[src/rtl/rtttl_tone_arbiter.sv]
// Shares one tone generator between the RTTTL music sequencer and a one-shot alert requester.
// Alerts preempt music, and every change of owner is padded with a silent guard interval.
module rtttl_tone_arbiter #(
   parameter int TICK_DIV    = 10000,
   parameter int GUARD_TICKS = 2,
   parameter int LEN_W       = 8
) (
   input  logic             clk_i,
   input  logic             rstn_i,
   input  logic [3:0]       music_octave_i,
   input  logic [15:0]      music_note_i,
   input  logic             alert_req_i,
   input  logic [3:0]       alert_octave_i,
   input  logic [15:0]      alert_note_i,
   input  logic [LEN_W-1:0] alert_len_i,
   output logic             alert_ack_o,
   output logic             alert_done_o,
   output logic [3:0]       out_octave_o,
   output logic [15:0]      out_note_o,
   output logic             owner_o
);

   // state   | meaning
   // S_MUSIC | sequencer output forwarded to the tone generator
   // S_G2A   | silent guard before the alert tone (owner = alert)
   // S_ALERT | latched alert tone played for max(len,1) ticks
   // S_G2M   | silent guard before music resumes; a new alert may preempt it

   localparam int PW = (TICK_DIV > 1) ? $clog2(TICK_DIV) : 1;
   localparam int CW = (LEN_W > 8) ? LEN_W : 8;

   typedef enum logic [1:0] {S_MUSIC, S_G2A, S_ALERT, S_G2M} state_t;

   state_t           state_q, state_d;
   logic [PW-1:0]    presc_q, presc_d;
   logic [CW-1:0]    cnt_q, cnt_d;
   logic [3:0]       aoct_q, aoct_d;
   logic [15:0]      anote_q, anote_d;
   logic [LEN_W-1:0] alen_q, alen_d;
   logic [3:0]       oct_q, oct_d;
   logic [15:0]      note_q, note_d;
   logic             own_q, own_d;
   logic             ack_q, ack_d;
   logic             done_q, done_d;
   logic             tick, last_tick, accept;

   assign tick      = (presc_q == PW'(TICK_DIV - 1));
   assign last_tick = tick && (cnt_q <= CW'(1));
   assign accept    = alert_req_i && ((state_q == S_MUSIC) || (state_q == S_G2M));

   always_ff @(posedge clk_i or negedge rstn_i) begin
      if (!rstn_i) begin
         state_q <= S_MUSIC;
         presc_q <= '0;
         cnt_q   <= '0;
         aoct_q  <= '0;
         anote_q <= '0;
         alen_q  <= '0;
         oct_q   <= '0;
         note_q  <= '0;
         own_q   <= 1'b0;
         ack_q   <= 1'b0;
         done_q  <= 1'b0;
      end else begin
         state_q <= state_d;
         presc_q <= presc_d;
         cnt_q   <= cnt_d;
         aoct_q  <= aoct_d;
         anote_q <= anote_d;
         alen_q  <= alen_d;
         oct_q   <= oct_d;
         note_q  <= note_d;
         own_q   <= own_d;
         ack_q   <= ack_d;
         done_q  <= done_d;
      end
   end

   always_comb begin
      state_d = state_q;
      case (state_q)
         S_MUSIC: if (accept) state_d = S_G2A;
         S_G2A:   if (last_tick) state_d = S_ALERT;
         S_ALERT: if (last_tick) state_d = S_G2M;
         S_G2M: begin
            if (accept)         state_d = S_G2A;
            else if (last_tick) state_d = S_MUSIC;
         end
         default: state_d = S_MUSIC;
      endcase
   end

   // Timebase restarts on every state entry so each state lasts an exact cycle count.
   always_comb begin
      presc_d = presc_q;
      cnt_d   = cnt_q;
      if (state_d != state_q) begin
         presc_d = '0;
         case (state_d)
            S_G2A, S_G2M: cnt_d = CW'(GUARD_TICKS);
            S_ALERT:      cnt_d = (alen_q == '0) ? CW'(1) : CW'(alen_q);
            default:      cnt_d = '0;
         endcase
      end else if (tick) begin
         presc_d = '0;
         cnt_d   = (cnt_q != '0) ? cnt_q - CW'(1) : '0;
      end else begin
         presc_d = presc_q + PW'(1);
      end
   end

   always_comb begin
      aoct_d  = accept ? alert_octave_i : aoct_q;
      anote_d = accept ? alert_note_i   : anote_q;
      alen_d  = accept ? alert_len_i    : alen_q;
      oct_d   = oct_q;
      note_d  = '0;
      own_d   = 1'b0;
      case (state_d)
         S_MUSIC: begin
            oct_d  = music_octave_i;
            note_d = music_note_i;
         end
         S_G2A:   own_d = 1'b1;
         S_ALERT: begin
            oct_d  = aoct_q;
            note_d = anote_q;
            own_d  = 1'b1;
         end
         default: ;
      endcase
      ack_d  = accept;
      done_d = (state_q == S_ALERT) && (state_d == S_G2M);
   end

   assign alert_ack_o  = ack_q;
   assign alert_done_o = done_q;
   assign out_octave_o = oct_q;
   assign out_note_o   = note_q;
   assign owner_o      = own_q;

endmodule

[config.mk]
export PLATFORM = ihp-sg13g2
export DESIGN_NAME = rtttl_tone_arbiter
export DESIGN_NICKNAME = d
export VERILOG_FILES = /design/src/rtl/rtttl_tone_arbiter.sv
export SDC_FILE = /design/constraint.sdc
export NUM_CORES = 1
export LEC_CHECK = 0
export BUFFER_PORTS_ARGS = -buffer_cell sg13g2_buf_4
export CORE_ASPECT_RATIO = 0.6
export CORE_UTILIZATION = 36
export CTS_CLUSTER_DIAMETER = 200
export DETAILED_ROUTE_END_ITERATION = 10
export GPL_ROUTABILITY_DRIVEN = 0
export PLACE_DENSITY = 0.54
export SETUP_SLACK_MARGIN = 0.05
export SLEW_MARGIN = 25
export SYNTH_ARGS = -nofsm -noshare
export SYNTH_HDL_FRONTEND = slang
export SYNTH_SLANG_ARGS = --single-unit
[constraint.sdc]
create_clock -name clk_i -period 2.05 [get_ports clk_i]
set_clock_uncertainty 0.2 [all_clocks]
set_input_delay 0.41 -clock clk_i [delete_from_list [all_inputs] [get_ports clk_i]]
set_output_delay 0.41 -clock clk_i [all_outputs]
set_load 0.02 [all_outputs]
======== Word level (Yosys, flattened, before mapping) ========
Index checks and enable logic that the tools add are counted.
cells by class
  add/sub/neg operators ................... 2
  $lt $le $gt $ge ......................... 1
  mux-type cells .......................... 16
  reductions and logical operators ........ 12
  equality and inequality tests ........... 8
operator list
  cell                   number
  $mux 8                 4
  $pmux 16 s2            1
  $mux 14                2
  $pmux 8 s2             1
  $add 14x1->14 const B  1
  $eq 14x14->1 const B   1
  $mux 2                 5
  $eq 2x2->1 const B     4
  $le 8x1->1 const B     1
  $logic_not 8->1        1
  $pmux 2 s4             1
  $pmux 4 s2             1
  $reduce_bool 8->1      1
  $sub 8x1->8 const B    1
  $eq 2x1->1 const B     2
  $logic_not 2->1        2
  $reduce_bool 2->1      2
  $reduce_or 2->1        2
  $logic_and 1x1->1      3
  $ne 2x2->1             1
  $logic_or 1x1->1       1
  $mux 1                 1
word-level totals
  output and inout port bits .............. 23
  register bits after elaboration ......... 75
  word-level logic and storage cells ...... 50

======== Longest topological paths before layout ========
Gate-level depths: netlist (run 1).
  depth after elaboration ................. 9
  mapped depth ............................ 8

======== Worst setup path after synthesis (run 1) ========
No wires, ideal clock.
  path kind ............................... register to register
  from .................................... reg cnt_q[5]
  to ...................................... reg oct_q[0] (netlist: out_octave_o[0])
  setup slack ............................. 477 ps
  stages on the path, launching flop included .. 6
  path buffers ............................ 0
  arrival ................................. 1,243 ps
  clock period less this slack ............ 1,573 ps
  required time ........................... 1,721 ps
  cell sequence ........................... dfrbpq_1 -> or4_2 -> or3_1 -> nand3b_1 -> a221oi_1 -> o21ai_1
on the way
  longest elaborated chain between the ends .. 7
  elaborated cells between the ends (all ways) .. 11
  classes of those cells .................. order compare (1); eq/ne (1); mux (6); reduce/logical (3)
ends and longest elaborated chain
  item                                             RTL line  source
  start: declaration                               36        logic [CW-1:0] cnt_q, cnt_d;
  start signal: assignment                         67        cnt_q <= cnt_d;
  $le 8x1->1 *                                     48        assign last_tick = tick && (cnt_q <= CW'(1));
  $logic_and 1x1->1 *                              48
  $mux 2                                           87        else if (last_tick) state_d = S_MUSIC;
  $mux 2                                           86        if (accept) state_d = S_G2A;
  $pmux 2 s4 *                                     81        case (state_q)
  $eq 2x2->1 or $logic_not 2->1 (tied branches)    119       case (state_d)
  $pmux 4 s2 or $reduce_bool 2->1 (tied branches)  -
  end signal: assignment                           71        oct_q <= oct_d;
  end: declaration                                 40        logic [3:0] oct_q, oct_d;
Every way passes the cells marked *; elsewhere a longest branch is shown, timed or not.
A chain may end at the register's enable or synchronous reset.

======== Final worst setup path (run 1) ========
  from .................................... reg cnt_q[5]
  to ...................................... reg note_q[4] (netlist: out_note_o[4])
on the way
  longest elaborated chain between the ends .. 7
  elaborated cells between the ends (all ways) .. 10
  classes of those cells .................. order compare (1); eq/ne (1); mux (6); reduce/logical (2)
ends and longest elaborated chain
  item                                           RTL line  source
  $le 8x1->1 *                                   48
  $logic_and 1x1->1 *                            48
  $mux 2                                         87
  $mux 2                                         86
  $pmux 2 s4 *                                   81
  $eq 2x2->1 or $logic_not 2->1 (tied branches)  119
  $pmux 16 s2 *                                  119
  net note_d[4]                                  41        logic [15:0] note_q, note_d;
  end signal: assignment                         72        note_q <= note_d;
  end: declaration                               41
The timed path passes the listed nets; every way through them passes the cells marked *.

==> results_dict.tcl, run 1 <==
set metrics [dict create \
    row_count 26 \
    drt_first_iter_violations 153 \
    setup_tns_ps 0 \
    clk_pin_slew_ps 30 \
    totalWireLength_um 11700 \
    cts.repair.resized 0 \
    ys.warnings.count 1 \
    endpoint_kind "flip-flop" \
    worst_path_max_delay_cell "a21oi_1" \
    place_ws_ps 113 \
    htree_levels 4 \
    cp_num_buf_inv 2 \
    drv_cap 0 \
    fin_crit_sh 0.910 \
    violations "max-fanout violations" \
    clockBufferDepth 2 \
    synth_seq_cells 75 \
    grt_start_max_net_pins 17 \
    dieHeight_um 135 \
    synth_seq_area_share 0.609 \
    placement.cell_area_mm2 0.00724 \
    crit_family "simple AND/OR/NAND/NOR gates" \
    rsz0062_at_grt "false" \
    ir_worst_vdd_mv 4.16 \
    max_freq_mhz 536 \
    fillers 920 \
    cts_tree "built" \
    worst_slack_ps 185 \
    syn_area_mm2 0.00603 \
    ant_nets 0 \
    die_x_um 202 \
    fp.dieArea_mm2 0.0273 \
    start_util 0.368 \
    drive_gt1_frac 0.229 \
    max_stage_delay_ps 330 \
    grt_use_total 0.0608 \
    syn_to_final_growth_pct 33.4 \
    drv_slew 0 \
    p_leak_uw 0.582 \
    hp-class "input pin to flip-flop" \
    cp-start-kind "flip-flop" \
    setup_violations 0 \
    max-slew-margin-rel 0.850 \
    holdWs_ps 89.8 \
    drv_fanout 1 \
    io_buffers 73 \
    syn_nets 351 \
    synth_area_per_cell_um2 20.1 \
    hpwlAfterDp_um 9330 \
    ys.flop_type "dfrbpq_1" \
    drc 0 \
    crit_type "flip-flop to flip-flop" \
    cts_sinks 75 \
    required_ps 2030 \
    core_area_mm2 0.0164 \
    antenna_found_initial 0 \
    finalNetCount 468 \
    powerDensity_mw_per_mm2 459 \
    grt_first_pass_wirelength_um 18200 \
    cp_cell_sequence "or4_2, nor4_2, nand4_1, a21oi_1, buf_2, a22oi_1, inv_1" \
    placedCellCount 396 \
    final-instance-count-excl-fill 420 \
    cts_root_buf "buf_8" \
    num_vias 2560 \
    critPathMaxFanout 8 \
    crit_arrival_ps 1850 \
    num_antenna_cells 0 \
    synth.distinct_cells 29 \
    grt_pass1_vias 2829 \
    fin_crit_ps 1870 \
    first_pass_iters 4 \
    numCtsBuffers 17 \
    vias_per_cell 6.10 \
    stdcell_area_mm2 0.00804 \
    status "finished, violations left" \
    worst_pin_slew_ps 375 \
    wire_per_inst_um 27.8 \
    n_tap_cell 0 \
    hold_viol_final 0 \
    clk_latency_ps 290 \
    num_io_pins 74 \
    synth_cells 300 \
    grt-ovfl-total 0 \
]
## repair_timing
action,4_1_cts,5_1_grt
endpoints found under the setup margin,0,12
hold buffers,0,0
setup buffers,0,2
## kinds of logic after synthesis
group	Yosys count	synth area share
DFF	75	0.609
and+or+nand+nor	86	0.132
muxes	29	0.0873
buffers and inverters	40	0.0424
AOI/OAI and AO/OA	56	0.0949
xor gates and xnor gates	14	0.0337
## area by class of cell
cell class,count,area (um^2),area share
Inverter,28,152,0.0189
Clock inverter,5,27.2,0.00338
Multi-Input combinational cell,185,2100,0.261
Clock buffer,17,749,0.0932
Sequential cell,75,3670,0.457
Timing Repair Buffer,110,1340,0.167
## power breakdown
| part | total (uW) | switching [uW] | internal [uW] |
|---|---|---|---|
| clock | 1660 | 482 | 1170 |
| sequential | 1960 | 0 | 1960 |
| combinational | 80.5 | 31.5 | 49.0 |
## state kept, by name (all words and copies together), names as in the netlist
name and cells:
anote_q 16, cnt_q 8, alen_q 8, out_octave_o 4, out_note_o 16, owner_o 1
state_q 2, alert_done_o 1, aoct_q 4, alert_ack_o 1, presc_q 14
## final timing paths
kind | slack (ps) | to | startpoint | cells past startpoint
min reg2reg | 110 | out_octave_o[0] | out_octave_o[0] | 2
max | 180 | out_note_o[4] | cnt_q[5] | 7
min | 90 | out_note_o[1] | music_note_i[1] | 3
max reg2reg | 180 | out_note_o[4] | cnt_q[5] | 7
max in group asynchronous | 1010 | aoct_q[0] | rstn_i | 3
min in group asynchronous | 120 | cnt_q[2] | rstn_i | 1
## worst register-to-register path, stage delays in order (launching register included)
cell and delay [ps]:
dfrbpq_1 220, or4_2 300, nor4_2 210, nand4_1 160, a21oi_1 330, buf_2 210, a22oi_1 80, inv_1 40
## layout by cell type, fill, tap and decap left out, drive strengths merged, types with 7 or more instances in the layout
master / synthesis / final
nand2: 11 / 11
nand2b: 7 / 7
nand3: 10 / 10
o21ai: 17 / 17
mux2: 29 / 29
nor3: 9 / 9
xor2: 8 / 8
nor2: 24 / 24
nand4: 8 / 8
a21oi: 7 / 7
buf: 12 / 127
inv: 28 / 33
dfrbpq: 75 / 75
a22oi: 29 / 29
## synth_stat cells, types with 2 or more instances
library cell  count  area (um^2)
dfrbpq_1         75         3670
a22oi_1          29          315
mux2_1           29          526
inv_1            28          152
nor2_1           24          174
o21ai_1          17          154
nand2_1          11         79.8
nand3_1          10         90.7
buf_1             9         65.3
nor3_1            9         81.6
nand4_1           8         87.1
xor2_1            8          116
a21oi_1           7         63.5
nand2b_1          7         63.5
xnor2_1           6         87.1
and4_1            3         43.5
nor4_1            3         32.7
a21o_1            2         25.4
and3_1            2         25.4
buf_4             2         29.0
or2_1             2         18.1
or3_1             2         25.4
## stage by stage
stage,utilization,power (uW)
2_1_floorplan,-,1980
3_3_place_gp,0.443,2060
3_5_place_dp,0.443,2060
4_1_cts,0.490,3720
5_1_grt,0.491,3780
6_report,0.491,3690
## metal layers
metal	track usage	up-vias	routed length, um
Metal3	0.117	35	6460
Metal1	-	1357	-
Metal4	0	0	117
Metal2	0.126	1168	5110
Metal5	0	-	0
No activity file was read; power rests on OpenSTA's default activity.
==> inputs of run 2 (changes only) <==
- REMOVE_ABC_BUFFERS: default -> 1
==> results_dict.tcl, run 2 (synthesized netlist as in run 1, its figures left out) <==
set metrics [dict create \
    placement.cell_area_mm2 0.00720 \
    wl_metal2_um 5660 \
    grt_use_total 0.0598 \
    r2r_cells 7 \
    htree_levels 4 \
    clk_latency_ps 290 \
    io_buffers 73 \
    drv_cap 0 \
    min_to "out_note_o[13]" \
    grt_pass1_vias 2768 \
    final_common_cell "dfrbpq_1" \
    hp-class "input pin to flip-flop" \
    crit_type "flip-flop to flip-flop" \
    drive_gt1_frac 0.234 \
    mostFrequentLayoutCells "dfrbpq_1, buf_4, inv_1" \
    num_io_pins 74 \
    fin_crit_sh 0.881 \
    required_ps 2000 \
    max-slew-margin-rel 0.850 \
    cts_sinks 75 \
    numCtsBuffers 17 \
    critPathMaxFanout 7 \
    num_antenna_cells 0 \
    setup_violations 0 \
    fp.dieArea_mm2 0.0273 \
    use_metal4 0 \
    grt_start_max_net_pins 17 \
    use_metal3 0.111 \
    setup_tns_ps 0 \
    ctsHoldBuffers 0 \
    drv_fanout 1 \
    n_tap_cell 0 \
    wl_metal4_um 92 \
    endpoint_kind "flip-flop" \
    cp-start-kind "flip-flop" \
    finalNetCount 467 \
    power_uw 3690 \
    drc 0 \
    status "finished, violations left" \
    die_x_um 202 \
    cts_root_buf "buf_8" \
    worst_pin_slew_ps 375 \
    clockBufferDepth 2 \
    max_freq_mhz 553 \
    wire_per_inst_um 27.8 \
    holdWs_ps 94.4 \
    fin_crit_ps 1810 \
    antenna_found_initial 0 \
    syn_to_final_growth_pct 33.3 \
    p_leak_uw 0.591 \
    vias_per_cell 5.95 \
    ir_worst_vdd_mv 9.76 \
    totalWireLength_um 11600 \
    grt_first_pass_wirelength_um 18100 \
    dieHeight_um 135 \
    stdcell_area_mm2 0.00804 \
    num_vias 2493 \
    rr_startpoint "cnt_q[5]" \
    hold_viol_final 0 \
    worst_slack_ps 243 \
    core_area_mm2 0.0164 \
    crit_arrival_ps 1760 \
    rrSetupSlack_ps 240 \
    drt_first_iter_violations 108 \
    clk_pin_slew_ps 30 \
    start_util 0.368 \
    place_ws_ps 156 \
    hp-start "music_note_i[13]" \
    cts_tree "built" \
    hold_depth 3 \
    first_pass_iters 4 \
    ant_nets 0 \
    grtUsagemetal2 0.130 \
    hpwlAfterDp_um 9180 \
    grt.busiest_layer "Metal2" \
    violations "max-fanout violations" \
    drv_slew 0 \
    r2r_end "cnt_q[3]" \
    row_count 26 \
    wl_metal3_um 5890 \
    rsz0062_at_grt "false" \
    powerDensity_mw_per_mm2 459 \
    grt-ovfl-total 0 \
]
run 2: cell count changes in the layout (fill, tap and decap cells not counted), sizes merged:
cell  delta
buf      -1
run 2: worst max-delay path by stage:
stage / startpoint / end / slack, ps / depth (start not counted)
after floorplan: alert_req_i / cnt_q[4] / 200 / 6
after global placement: cnt_q[5] / out_octave_o[1] / 200 / 7
after detailed placement: cnt_q[5] / out_octave_o[2] / 160 / 7
after CTS: cnt_q[5] / out_octave_o[2] / 140 / 7
after global routing: cnt_q[5] / out_octave_o[3] / 110 / 7
final: cnt_q[5] / cnt_q[3] / 240 / 7
run 2: layout make-up:
type / instances / area, um^2
Clock buffer: 17 / 749
Clock inverter: 5 / 27.2
Fill cell: 884 / 8330
Inverter: 28 / 152
Multi-Input combinational cell: 185 / 2100
Sequential cell: 75 / 3670
Timing Repair Buffer: 109 / 1330
run 2: routing by layer:
layer / up-vias / share of wire
Metal1: 1350 / -
Metal2: 1119 / 0.49
Metal3: 24 / 0.51
Metal4: 0 / 0.0079
Metal5: - / 0
run 2: critical path, stage by stage (launching register included):
cell and delay, ps:
dfrbpq_1 220, or4_2 300, or3_1 220, nand3b_1 190, buf_1 110, nor3_1 210
a22oi_1 130, o21ai_1 90
run 2: timing repair:
action | CTS | global route
endpoints found under the setup margin | 0 | 19
hold endpoints to repair | 0 | 0
setup buffers | 0 | 7
resized for setup | 0 | 3
run 2: metrics by stage:
step,utilization,std cells
finish,0.491,419
global route,0.491,419
CTS,0.487,412
detailed placement,0.440,390
global placement,0.440,390
floorplan,-,288
run 2: power breakdown:
group / switching [uW] / total, uW / internal [uW]
Sequential: 0 / 1960 / 1960
Combinational: 30.2 / 79.2 / 49.0
Clock: 477 / 1650 / 1170
